File: config.mk
export PLATFORM = ihp-sg13g2
export DESIGN_NAME = pwm_capture
export DESIGN_NICKNAME = d
export VERILOG_FILES = /design/src/rtl/pwm_defs.sv /design/src/rtl/pwm_sync_edge.sv /design/src/rtl/pwm_capture.sv
export SDC_FILE = /design/constraint.sdc
export NUM_CORES = 1
export LEC_CHECK = 0
export ABC_AREA = 1
export BUFFER_PORTS_ARGS = -buffer_cell sg13g2_buf_2
export CORE_MARGIN = 30
export CORE_UTILIZATION = 30
export CTS_CLUSTER_DIAMETER = 40
export CTS_CLUSTER_SIZE = 7
export DETAILED_ROUTE_END_ITERATION = 7
export GPL_ROUTABILITY_DRIVEN = 0
export PLACE_DENSITY = 0.58
export SYNTH_ARGS = -nofsm -noshare
export SYNTH_HDL_FRONTEND = slang
export SYNTH_SLANG_ARGS = --single-unit
export TNS_END_PERCENT = 5
File: constraint.sdc
create_clock -name clk -period 1.5 [get_ports clk]
set_input_delay 0.075 -clock clk [delete_from_list [all_inputs] [get_ports clk]]
set_output_delay 0.075 -clock clk [all_outputs]
set_load 0.03 [all_outputs]
File: src/rtl/pwm_defs.sv
// Shared definitions for the PWM generator and capture blocks:
// capture FSM state encoding and default sizing constants.
package pwm_defs;

    typedef enum logic [1:0] {
        ST_IDLE  = 2'd0,
        ST_HIGH  = 2'd1,
        ST_LOW   = 2'd2,
        ST_STUCK = 2'd3
    } pwm_state_t;

    localparam int PWM_CNT_W       = 16;
    localparam int PWM_TIMEOUT     = 65535;
    localparam int PWM_SYNC_STAGES = 2;

endpackage

File: src/rtl/pwm_sync_edge.sv
// Multi-flop synchronizer for an asynchronous input with registered rise/fall
// pulses, masked during a short warm-up so a level present at reset is not an edge.
module pwm_sync_edge #(
    parameter int SYNC_STAGES = 2
) (
    input  logic clk,
    input  logic rst_n,
    input  logic async_in,
    output logic level,
    output logic rise,
    output logic fall,
    output logic ready
);

    localparam int WARM_MAX = SYNC_STAGES + 1;
    localparam int WARM_W   = $clog2(WARM_MAX + 1);

    logic [SYNC_STAGES-1:0] sync_q;
    logic                   s;
    logic                   s_d;
    logic [WARM_W-1:0]      warm_cnt;
    logic                   warm_done;

    assign s         = sync_q[SYNC_STAGES-1];
    assign warm_done = (warm_cnt == WARM_W'(WARM_MAX));
    assign level     = s_d;
    assign ready     = warm_done;

    // Edge pulses are registered alongside s_d, so 'level' matches the pulses.
    always_ff @(posedge clk or negedge rst_n) begin
        if (!rst_n) begin
            sync_q   <= '0;
            s_d      <= 1'b0;
            warm_cnt <= '0;
            rise     <= 1'b0;
            fall     <= 1'b0;
        end else begin
            sync_q <= {sync_q[SYNC_STAGES-2:0], async_in};
            s_d    <= s;
            if (!warm_done) begin
                warm_cnt <= warm_cnt + 1'b1;
            end
            rise <= warm_done & s & ~s_d;
            fall <= warm_done & ~s & s_d;
        end
    end

endmodule

File: src/rtl/pwm_capture.sv
// Measures period and high time of a PWM input in clk cycles, publishing each
// rise-to-rise measurement with a one-cycle strobe and flagging a stuck input.
module pwm_capture
    import pwm_defs::*;
#(
    parameter int CNT_W       = PWM_CNT_W,
    parameter int TIMEOUT     = PWM_TIMEOUT,
    parameter int SYNC_STAGES = PWM_SYNC_STAGES
) (
    input  logic             clk,
    input  logic             rst_n,
    input  logic             pwm_in,
    output logic [CNT_W-1:0] period_out,
    output logic [CNT_W-1:0] high_out,
    output logic             meas_valid,
    output logic             stuck,
    output logic             stuck_level
);

    localparam logic [CNT_W-1:0] CNT_MAX = CNT_W'(TIMEOUT);

    logic             level;
    logic             rise;
    logic             fall;
    logic             ready;

    pwm_state_t       state;
    pwm_state_t       next_state;
    logic [CNT_W-1:0] cnt;
    logic [CNT_W-1:0] cnt_next;
    logic [CNT_W-1:0] cnt_inc;
    logic [CNT_W-1:0] high_q;
    logic             timed_out;
    logic             publish;
    logic             latch_high;

    pwm_sync_edge #(
        .SYNC_STAGES (SYNC_STAGES)
    ) u_sync_edge (
        .clk      (clk),
        .rst_n    (rst_n),
        .async_in (pwm_in),
        .level    (level),
        .rise     (rise),
        .fall     (fall),
        .ready    (ready)
    );

    assign cnt_inc     = (cnt == CNT_MAX) ? CNT_MAX : cnt + 1'b1;
    assign timed_out   = (cnt == CNT_MAX);
    assign stuck       = (state == ST_STUCK);
    assign stuck_level = stuck & level;

    always_ff @(posedge clk or negedge rst_n) begin
        if (!rst_n) begin
            state <= ST_IDLE;
        end else begin
            state <= next_state;
        end
    end

    // A rise always takes priority over timeout; the count restarts at 1 so
    // the value seen on the next rise equals the full period.
    always_comb begin
        next_state = state;
        cnt_next   = cnt;
        publish    = 1'b0;
        latch_high = 1'b0;
        case (state)
            ST_IDLE: begin
                if (rise) begin
                    next_state = ST_HIGH;
                    cnt_next   = CNT_W'(1);
                end else if (timed_out) begin
                    next_state = ST_STUCK;
                end else if (ready) begin
                    cnt_next = cnt_inc;
                end
            end
            ST_HIGH: begin
                if (rise) begin
                    cnt_next = CNT_W'(1);
                end else if (timed_out) begin
                    next_state = ST_STUCK;
                end else begin
                    cnt_next = cnt_inc;
                    if (fall) begin
                        next_state = ST_LOW;
                        latch_high = 1'b1;
                    end
                end
            end
            ST_LOW: begin
                if (rise) begin
                    next_state = ST_HIGH;
                    cnt_next   = CNT_W'(1);
                    publish    = 1'b1;
                end else if (timed_out) begin
                    next_state = ST_STUCK;
                end else begin
                    cnt_next = cnt_inc;
                end
            end
            ST_STUCK: begin
                if (rise) begin
                    next_state = ST_HIGH;
                    cnt_next   = CNT_W'(1);
                end
            end
            default: begin
                next_state = ST_IDLE;
                cnt_next   = '0;
            end
        endcase
    end

    always_ff @(posedge clk or negedge rst_n) begin
        if (!rst_n) begin
            cnt        <= '0;
            high_q     <= '0;
            period_out <= '0;
            high_out   <= '0;
            meas_valid <= 1'b0;
        end else begin
            cnt        <= cnt_next;
            meas_valid <= publish;
            if (latch_high) begin
                high_q <= cnt;
            end
            if (publish) begin
                period_out <= cnt;
                high_out   <= high_q;
            end
        end
    end

endmodule

Word level (Yosys, flattened, before mapping). Index checks and enable logic that the tools add are counted.

Register bits: 74. Input bits: 3. Logic and storage cells: 57.

Add/subtract/negate cells: 2. Equal/unequal tests: 12. Mux-type cells: 20. Bitwise logic cells: 7. Reduce and logical (&&, ||, !) cells: 5.

Operator list (number): 16-bit two-way mux (6); 16-bit case mux with 3 select lines (1); 16-bit by 1-bit adder with 16-bit output, second input constant (1); 16-bit equality test, second input constant (1); 2-bit two-way mux (6); 3-bit by 2-bit != test with 1-bit output, second input constant (3); 4-bit AND reduction (2); 2-bit equality test, second input constant (3); 1-bit two-way mux (6); 3-bit by 1-bit != test with 1-bit output, second input constant (2); 2-bit case mux with 3 select lines (1); 1-bit bitwise AND (5); 2-bit OR reduction (2); 2-bit by 1-bit adder with 2-bit output, second input constant (1); 2-bit by 1-bit equality test with 1-bit output, second input constant (1); 2-bit logical NOT (1); 2-bit by 1-bit != test with 1-bit output, second input constant (1); 2-bit != test, second input constant (1); 1-bit inverter (2).

Longest topological paths before layout. Gate-level depths: netlist of run 1.

Word-level depth: 5. Mapped depth: 13. Mapped depth without buffers: 13.

By module. Synthesis of run 1 repeated with hierarchy kept, for this count alone.

Cell total of the unflattened synthesis: 288. Area total of the unflattened synthesis: 5528.4 um^2.

Modules (own cells, without submodules): pwm_capture (times used 1, cells each 270, area an instance 5103.9 um^2, sequential area each 3282.2 um^2); pwm_sync_edge (times used 1, cells each 18, area an instance 424.6 um^2, sequential area each 342.9 um^2).

Worst setup path before layout of run 1. No wires, ideal clock.

Kind: register to register. Start: register cnt[0]. End: register cnt[14]. Arrival time: 1.405 ns. Required time: 1.381 ns. Path slack: -0.024 ns. Stages on the path, launching flop included: 14. Path buffers: 1. Cells stage by stage: dfrbpq_1 nand2_2 nor3_2 nand3_1 nor3_2 nand3_1 nor3_2 nand3_1 nand2_2 nand2_2 buf_8 o21ai_1 nand2_1 nand2_1.

Cells in the longest elaborated chain, start to end: 5. Elaborated cells on any way between the ends: 11.

Ends and longest elaborated chain: start: declaration (RTL line pwm_capture.sv:29) `logic [CNT_W-1:0] cnt;`; start signal: assignment (RTL line pwm_capture.sv:125) `cnt <= cnt_next;`; 16-bit by 1-bit adder with 16-bit output (RTL line pwm_capture.sv:49) `assign cnt_inc = (cnt == CNT_MAX) ? CNT_MAX : cnt + 1'b1;`; 16-bit two-way mux (RTL line pwm_capture.sv:76) `end else if (ready) begin`; 16-bit two-way mux (RTL line pwm_capture.sv:74) `end else if (timed_out) begin`; 16-bit two-way mux (RTL line pwm_capture.sv:71) `if (rise) begin`; 16-bit case mux with 3 select lines (RTL line pwm_capture.sv:69) `case (state)`.

Several ways; a longest one is shown, not always the timed one. The select of a mux whose other input is x is not followed. A chain may end at the register's enable or synchronous reset.

Worst setup path after layout of run 1.
Start: register cnt[2]. End: register cnt[2].

Same word-level chain as after synthesis.

==> results.md, run 1 <==
* Sw Pwr at 1140 uW
* Final Hold Viols at 0
* Clk slew on worst S/H paths at 0.03 ns
* Pins over their fanout limit at 1
* Max-cap violation count at 0
* Top-count cell post-synth: dfrbpq_1
* Initial antenna violation count at 0
* Synth warnings at 1
* Seq pwr share at 0.581
* Synth Register Bits at 74
* Clock skew at 0.00316 ns
* Seq/Total Area, Yosys at 0.655
* Cells after DPL at 357
* Worst setup path start: cnt[2]
* Distinct cells, synth at 21
* Post-synth top cells: dfrbpq_1, nand2_1, o21ai_1, inv_1, mux2_1
* Fin util at 0.372
* Tcrit/Tclk final at 0.994
* Finished Cell Area at about 0.0067 sq mm
* Clk pwr share at 0.251
* Bufs on Longest Clock Path at 2
* Tapcell Cnt at 0
* Via count at between 2,000 and 2,500
* Die area at 0.0384 sq mm
* Outcome: finished, violations left
* Layout cell share with drive strength beyond 1 at 0.226
* Final Slew Violations at 0
* Critical Path RT at about 1.7 ns
* Worst setup EP type: flip-flop
* IR drop worst, VDD at 9520 uV
* Worst R2R Start: cnt[2]
* HPWL Detailed at 7.11 mm
* GRT Util Overall at 0.0336
* Failing checks: fanout limit
* # IOs at 38
* Vias in the first global route at 2,318
* CTS buffer count at 17
* Yosys top cell area share at 0.655
* Row Count at 35
* Wl on Metal2 at ~5 mm
* Fin crit period at 1.49 ns
* Pre-CTS setup slack at -0.0186 ns
* Slew @ Worst Pin at 0.231 ns
* Gr ovfl total at 0
* Switching power share of the total at 0.216
* Power Density at 794 mW/mm^2
* LEAKAGE at approximately 0.73 uW
* CP arrival at ~1.7 ns
* PortBufs at 37
* Syn-to-layout area delta at 20.3%
* Clk sinks at 74
* Layout Cells excl Fill at roughly 380
* Cells after Synth at 287
* Die Y at 196 um
* Synthesized area per cell at ~19 sq um
* Setup CP Type: reg -> reg
* Internal power at 4140 uW
* Critical-path maximum fanout at 8
* Crit path launch type: flip-flop
* Min-Delay Path Class: in -> async
* FILL cells at ~1,100
* Worst Reg-to-Reg Cells at 12
* Root Buffer: buf_4
* Synth area leaders: dfrbpq_1, nand2_1, o21ai_1, mux2_1, inv_1
* Most used DFF post-synth: dfrbpq_1
* Largest net degree at the start of global routing at 17
* Post-CTS Setup Repair Bufs at 0
* Vias per cell at roughly 5.6
* Initial drt markers at 51
* Clock insertion delay at the later pin of the skew report at 0.33 ns
* FMAX at around 0.67 GHz
* Nets at 380
* Core area at ~0.018 sq mm
* Synth area leader: dfrbpq_1
* DR WL Metal3 at approximately 4.3 mm
* Area post-placement at 0.00615 sq mm
* TritonRoute pass-1 iters at 4
* Max_slew headroom at 0.908
* ANT nets after route at 0
* Wire per inst at 24.3 um
* Die X at between 150 and 200 um
* Final Setup Violations at 0
* First-pass GRT wire length at ~14 mm
* RSZ-0062 raised after global routing: yes
* Max H-tree Level at 4
* Initial Utilization at 0.309
* Register-to-Register Setup Slack at 0.01 ns
* Comb power frac at 0.168
* Final WL at 9.26 mm
* # DRC at 0
* Number of inserted diodes at 0
* TritonCTS clock tree: built
* Total negative slack at 0 ns
* WL Metal4 at 50 um
* Total nets after synthesis at 290
* Synth Cell Area at 0.00554 sq mm
* Final setup margin at 0.00969 ns
==> cell families after synthesis <==
group / Yosys count / synth area share
AO/OA/AOI/OAI: 54 / 0.0885
buffers and inverters: 38 / 0.0475
flip-flops: 74 / 0.655
multiplexers: 16 / 0.0524
AND/OR/NAND/NOR: 105 / 0.157
==> metal layers <==
metal   track usage  share of wire
Metal4            0         0.0054
Metal3       0.0583           0.46
Metal2       0.0782           0.53
Metal5            0              0
==> power groups by stage <==
stage	Clock [uW]	Sequential, uW	Combinational [uW]
after floorplan	0	3170	469
after global placement	0	3090	846
after detailed placement	0	3100	854
after CTS	1360	3070	879
after global routing	1440	3090	993
final	1330	3070	887
==> critical path, cell delays in order, from the launching register on <==
cell      delay, ns
dfrbpq_1       0.20
inv_2          0.04
nor3_2         0.11
nand3_1        0.12
nor3_2         0.09
nand3_1        0.12
nor3_2         0.11
nand3_1        0.16
nand2_2        0.07
nand2_2        0.06
buf_4          0.10
o21ai_1        0.06
nor2b_1        0.12
==> timing repair <==
| action | in CTS | in global routing |
|---|---|---|
| hold buffers | 1 | 0 |
| gates cloned | 0 | 0 |
| resized for setup | 8 | 7 |
| pin swaps | 0 | 1 |
| endpoints found under the hold margin | 1 | 0 |
| endpoints found under the setup margin | 17 | 33 |
==> final timing paths <==
check	end
max in group asynchronous	high_q[10]
min in group clk	u_sync_edge.sync_q[1]
worst min register to register	u_sync_edge.sync_q[1]
worst max-delay path	cnt[2]
worst min-delay path	cnt[13]
worst max register to register	cnt[2]
==> through the flow <==
| step | hold slack (ns) | power (uW) |
|---|---|---|
| after global routing | 0.0128 | 5530 |
| after detailed placement | 0.166 | 3950 |
| after global placement | 0.167 | 3940 |
| after CTS | 0.0179 | 5310 |
| final | 0.0100 | 5290 |
| after floorplan | 0.107 | 3640 |
==> registers in the layout, summed over array words and instances (netlist names) <==
name / flops
u_sync_edge.fall: 1
u_sync_edge.sync_q: 2
u_sync_edge.level: 1
period_out: 16
state: 2
high_out: 16
u_sync_edge.rise: 1
meas_valid: 1
cnt: 16
high_q: 16
u_sync_edge.warm_cnt: 2
==> placed cells by master, fill, tap and decap left out, drive strengths merged <==
cell / instances
a21oi: 10
dfrbpq: 74
dlygate4sd3: 1
nand3b: 1
inv: 33
nor2: 9
nand2: 65
and2: 2
nand2b: 2
nor3: 5
buf: 98
mux2: 16
o21ai: 44
nand3: 10
nand4: 7
nor2b: 4
==> cell type report <==
| class | instances | area, sq um | area share |
|---|---|---|---|
| clock buffers | 17 | 392 | 0.0588 |
| repair buffers | 82 | 773 | 0.116 |
| flip-flops and latches | 74 | 3630 | 0.545 |
| clock inverters | 6 | 32.7 | 0.00490 |
| multi-input cells | 175 | 1680 | 0.253 |
| inverters | 27 | 152 | 0.0229 |
No activity file was read; power rests on OpenSTA's default activity.
==> run 2, diff against run 1 <==
--- a/config.mk
+++ b/config.mk
@@ -7,6 +7,7 @@
 export LEC_CHECK = 0
 export ABC_AREA = 1
 export BUFFER_PORTS_ARGS = -buffer_cell sg13g2_buf_2
+export CORE_ASPECT_RATIO = 2
 export CORE_MARGIN = 30
 export CORE_UTILIZATION = 30
 export CTS_CLUSTER_DIAMETER = 40
==> run 2 against run 1 <==
  * The run ends with fanout limit, setup timing unresolved
  * Via count rose by 1.2%
  * Flip-flop and latch count unchanged
  * Clock skew is 0.0098 ns higher
  * Register-to-register slack lost 0.03 ns
  * Highest routed layer unchanged
  * First-iteration DRC count is 90% higher
==> results.md, run 2 (synthesized netlist as in run 1, its figures left out) <==
* Tapcell Cnt at 0
* Tcrit/Tclk final at 1.01
* Min-Delay Path Class: in -> async
* Row Count at 50
* Initial antenna violation count at 0
* Initial drt markers at 97
* Clk sinks at 74
* Final WL at 9.47 mm
* Crit path launch type: flip-flop
* Max H-tree Level at 4
* Initial Utilization at 0.307
* Leading cell type in the layout, fill and taps excluded: dfrbpq_1
* Max_slew headroom at 0.907
* Number of inserted diodes at 0
* FMAX at roughly 0.66 GHz
* Die area at 0.0393 sq mm
* Setup CP Type: reg -> reg
* Core area at roughly 0.018 sq mm
* IR drop worst, VDD at 5920 uV
* Worst setup EP type: flip-flop
* RSZ-0062 raised after global routing: yes
* Slew @ Worst Pin at 0.233 ns
* CTS buffer count at 17
* Final Slew Violations at 0
* Syn-to-layout area delta at 27.6%
* Final Setup Violations at 12
* Pre-CTS setup slack at -0.0251 ns
* TritonRoute pass-1 iters at 4
* Max-cap violation count at 0
* # DRC at 0
* TritonCTS clock tree: built
* Layout Cells excl Fill at 387
* LEAKAGE at between 0.7 and 0.8 uW
* Wire per inst at 24.5 um
* Vias in the first global route at 2,209
* Worst Reg-to-Reg Cells at 11
* GRT Util Overall at 0.0350
* Via count at 2,176
* Clock insertion delay at the later pin of the skew report at approximately 0.3 ns
* First-pass GRT wire length at about 15 mm
* Bufs on Longest Clock Path at 2
* Highest-count cells in the layout ignoring fill and taps: dfrbpq_1, nand2_1, buf_2
* Critical Path RT at 1.67 ns
* ANT nets after route at 0
* Die Y at 252 um
* Final setup margin at -0.0184 ns
* Cells after DPL at 362
* Fin crit period at 1.52 ns
* Clock skew at 0.0130 ns
* Power Density at 878 mW/mm^2
* Clk slew on worst S/H paths at 0.03 ns
* Nets at about 390
* Total negative slack at -0.108 ns
* Final Hold Viols at 0
* Layout cell share with drive strength beyond 1 at 0.233
* Failing checks: fanout limit, setup timing
* PortBufs at 37
* HPWL Detailed at around 7.4 mm
* # IOs at 38
* CP arrival at 1.69 ns
* Largest net degree at the start of global routing at 17
* Root Buffer: buf_8
* Vias per cell at 5.62
* Hold_ws at 0.0325 ns
* Pins over their fanout limit at 1
* Critical-path maximum fanout at 8
* Outcome: finished, violations left
* Die X at 156 um
* Fin util at 0.391
* Gr ovfl total at 0
-- run 2: power breakdown --
group | total, uW | internal, uW | switching (uW)
Combinational | 879 | 359 | 519
Sequential | 3070 | 2990 | 86.6
Clock | 2250 | 1610 | 646
-- run 2: path summary, 6_finish.rpt --
check | start | end | slack, ns
hold / removal | rst_n | period_out[13] | 0.03
min in group clk | u_sync_edge.sync_q[0] | u_sync_edge.sync_q[1] | 0.19
max in group asynchronous | rst_n | high_out[7] | 0.96
setup / recovery | cnt[0] | high_q[12] | -0.02
setup reg to reg | cnt[0] | high_q[12] | -0.02
hold reg to reg | u_sync_edge.sync_q[0] | u_sync_edge.sync_q[1] | 0.19
-- run 2: metal layers --
metal	GRT usage	vias to the layer above	wire [um]
Metal1	-	1210	-
Metal2	0.0964	944	5650
Metal3	0.0486	22	3750
Metal4	0	0	69
Metal5	0	-	0
-- run 2: final cells by class --
| cell class | count | area (sq um) |
|---|---|---|
| fillers | 1126 | 11000 |
| flip-flops and latches | 74 | 3630 |
| multi-input cells | 175 | 1670 |
| clock inverters | 6 | 32.7 |
| repair buffers | 88 | 826 |
| inverters | 27 | 152 |
| clock buffers | 17 | 749 |
-- run 2: worst max-delay path, cell delays in order (launching register included) --
cell	delay, ns
dfrbpq_1	0.19
nand2_2	0.07
nor3_2	0.08
nand3_1	0.12
nor3_2	0.10
nand3_1	0.15
nor3_2	0.11
nand3_1	0.16
nand4_1	0.11
buf_2	0.15
buf_8	0.10
o21ai_1	0.06
-- run 2: stage by stage --
step           area, sq um  power (uW)
6_report              7060        6200
4_1_cts               7030        6260
3_3_place_gp          6190        3950
3_5_place_dp          6190        3960
2_1_floorplan         5540        3640
5_1_grt               7060        6440
-- run 2: what timing repair did --
action                                 in CTS  in global routing
hold buffers                                1                  0
endpoints found under the hold margin       1                  0
gates resized for setup                    10                  8
setup buffers                               0                  1
setup endpoints to repair                  26                 33
==> run 3, diff against run 2 <==
--- a/config.mk
+++ b/config.mk
@@ -14,7 +14,8 @@
 export CTS_CLUSTER_SIZE = 7
 export DETAILED_ROUTE_END_ITERATION = 7
 export GPL_ROUTABILITY_DRIVEN = 0
-export PLACE_DENSITY = 0.58
+export GPL_TIMING_DRIVEN = 0
+export PLACE_DENSITY = 0.57
 export SYNTH_ARGS = -nofsm -noshare
 export SYNTH_HDL_FRONTEND = slang
 export SYNTH_SLANG_ARGS = --single-unit
==> constraint.sdc (replaced) <==
create_clock -name clk -period 1.7 [get_ports clk]
set_input_delay 0.085 -clock clk [delete_from_list [all_inputs] [get_ports clk]]
set_output_delay 0.085 -clock clk [all_outputs]
set_load 0.03 [all_outputs]
==> run 3 against run 2 <==
  * The flow finishes with violations (fanout limit)
  * Maximum frequency is 7.3% lower
  * Via count rose by 6.4%
  * Clock skew shrank 0.0075 ns
  * Sequential power decreased by 11%
  * Wire length rose by 18%
==> results.md, run 3 (synthesized netlist as in run 1, its figures left out) <==
* Outcome: finished, violations left
* Failing checks: fanout limit
* LEAKAGE at 0.722 uW
* Wl on Metal2 at 6.14 mm
* FMAX at 0.611 GHz
* Final Hold Viols at 0
* Hold Startpoint: u_sync_edge.sync_q[0]
* Fin crit period at 1.64 ns
* Clk sinks at 74
* Cells after DPL at 349
* Die X at 156 um
* Power Density at 779 mW/mm^2
* Via count at 2,315
* Min-Delay Path Class: reg -> reg
* Grt Metal3 use at 0.0545
* Clock insertion delay at the later pin of the skew report at 0.29 ns
* Internal power at 4430 uW
* CTS buffer count at 17
* Sw Pwr at between 1000 and 1500 uW
* Setup CP Type: reg -> reg
* Grt peak-use layer: Metal2
* Switching power share of the total at 0.213
* Initial antenna violation count at 0
* Max H-tree Level at 4
* Tapcell Cnt at 0
* DR WL Metal3 at 4.28 mm
* Syn-to-layout area delta at 30.5%
* Vias per cell at 5.82
* Row Count at 50
* HPWL Detailed at 8.49 mm
* CP arrival at 1.81 ns
* Clock skew at 0.00549 ns
* Vias in the first global route at 2,410
* GRT Util Overall at 0.0411
* RSZ-0062 raised after global routing: yes
* Area post-placement at roughly 0.0061 sq mm
* Comb power frac at 0.162
* Highest-count cells in the layout ignoring fill and taps: dfrbpq_1, nand2_1, buf_2
* Clk pwr share at 0.355
* WL Metal4 at 740 um
* Bufs on Longest Clock Path at 2
* Leading cell type in the layout, fill and taps excluded: dfrbpq_1
* Clk slew on worst S/H paths at 0.03 ns
* Critical Path RT at 1.87 ns
* IR drop worst, VDD at 4430 uV
* Worst Reg-to-Reg Cells at 15
* TritonRoute pass-1 iters at 4
* ANT nets after route at 0
* Reg-to-reg critical path endpoint: cnt[14]
* Initial drt markers at 114
* Hold depth at 0
* Layout Cells excl Fill at 398
* Final WL at around 11 mm
* Worst hold endpoint: u_sync_edge.sync_q[1]
* Layout cell share with drive strength beyond 1 at 0.254
* Metal2 Resource Use GR at 0.110
* Gr ovfl total at 0
* Crit path launch type: flip-flop
* Worst setup EP type: flip-flop
* TritonCTS clock tree: built
* Register-to-Register Setup Slack at 0.06 ns
* # DRC at 0
* Max_slew headroom at 0.811
* FILL cells at around 1,100
* PortBufs at 37
* Tcrit/Tclk final at 0.963
* # IOs at 38
* Metal4 usage at 0.00632
* Area of the multi-input gates at 0.00172 sq mm
* Die area at 0.0393 sq mm
* Root Buffer: buf_8
* Slew @ Worst Pin at 0.474 ns
* Register area at about 0.0036 sq mm
* Max-cap violation count at 0
* Die Y at 252 um
* Number of inserted diodes at 0
* Nets at 397
* Final Setup Violations at 0
* Finished Cell Area at 0.00722 sq mm
* Seq pwr share at 0.483
* Core area at 0.0181 sq mm
* Largest net degree at the start of global routing at 17
* Initial Utilization at 0.307
* Critical-path maximum fanout at 8
* Fin util at 0.400
* Pins over their fanout limit at 1
* Wire per inst at 28.0 um
* First-pass GRT wire length at 17.3 mm
* Worst R2R Start: cnt[0]
* Final Slew Violations at 0
==> run 3: cell count changes in the layout (fill, tap and decap cells not counted), sizes merged <==
cell,change
buf,+11
==> run 3: critical path, stage by stage (launching register included) <==
cell,delay (ns)
dfrbpq_2,0.19
nand2_2,0.07
nor3_2,0.10
nand3_1,0.13
nor3_2,0.12
nand3_1,0.10
buf_4,0.10
nor3_2,0.09
nand3_1,0.12
nand2_2,0.06
nand2_2,0.10
buf_8,0.11
buf_16,0.07
o21ai_1,0.04
nand2_1,0.07
nand2_1,0.04
==> run 3: timing repair <==
item | CTS | global route
pin swaps | 8 | 9
endpoints found under the setup margin | 33 | 33
endpoints found under the hold margin | 1 | 0
setup buffers | 23 | 4
hold buffers | 1 | 0
resized for setup | 26 | 15
gates cloned | 0 | 0
==> run 3: power by group through the flow <==
stage / logic (uW) / registers, uW / clock network (uW)
floorplan: 414 / 2800 / 0
detailed placement: 771 / 2730 / 0
global route: 1010 / 2740 / 2100
global placement: 714 / 2730 / 0
CTS: 893 / 2720 / 2020
finish: 914 / 2720 / 2000
==> run 3: how the worst max path moves through the flow <==
stage	start	slack, ns	to	depth (start not counted)
2_1_floorplan	cnt[0]	0.18	cnt[14]	13
3_3_place_gp	cnt[0]	-0.28	cnt[14]	13
3_5_place_dp	cnt[0]	-0.48	cnt[14]	14
4_1_cts	cnt[1]	-0.04	cnt[14]	15
5_1_grt	cnt[0]	-0.07	high_q[2]	14
6_report	cnt[0]	0.06	cnt[14]	15
==> run 3: layer usage <==
| metal | part of all wire | up-vias |
|---|---|---|
| Metal5 | 0 | - |
| Metal4 | 0.066 | 0 |
| Metal3 | 0.38 | 54 |
| Metal2 | 0.55 | 1022 |
| Metal1 | - | 1239 |
==> run 3: layout make-up <==
cell class	instances	share of cell area
clock inverter	6	0.00452
sequential	74	0.502
multi-input combinational	175	0.238
clock buffer	17	0.104
inverter	27	0.0211
timing repair buffer	89	0.116
buffer	10	0.0141
==> run 3: through the flow <==
stage / hold WS (ns) / power, uW / worst slack, ns / setup TNS [ns]
after floorplan: 0.117 / 3210 / 0.176 / 0
after global placement: 0.177 / 3450 / -0.282 / -7.57
after detailed placement: 0.177 / 3510 / -0.484 / -12.52
after CTS: 0.195 / 5630 / -0.0376 / -0.428
after global routing: 0.196 / 5850 / -0.0710 / -1.26
final: 0.193 / 5630 / 0.0627 / 0
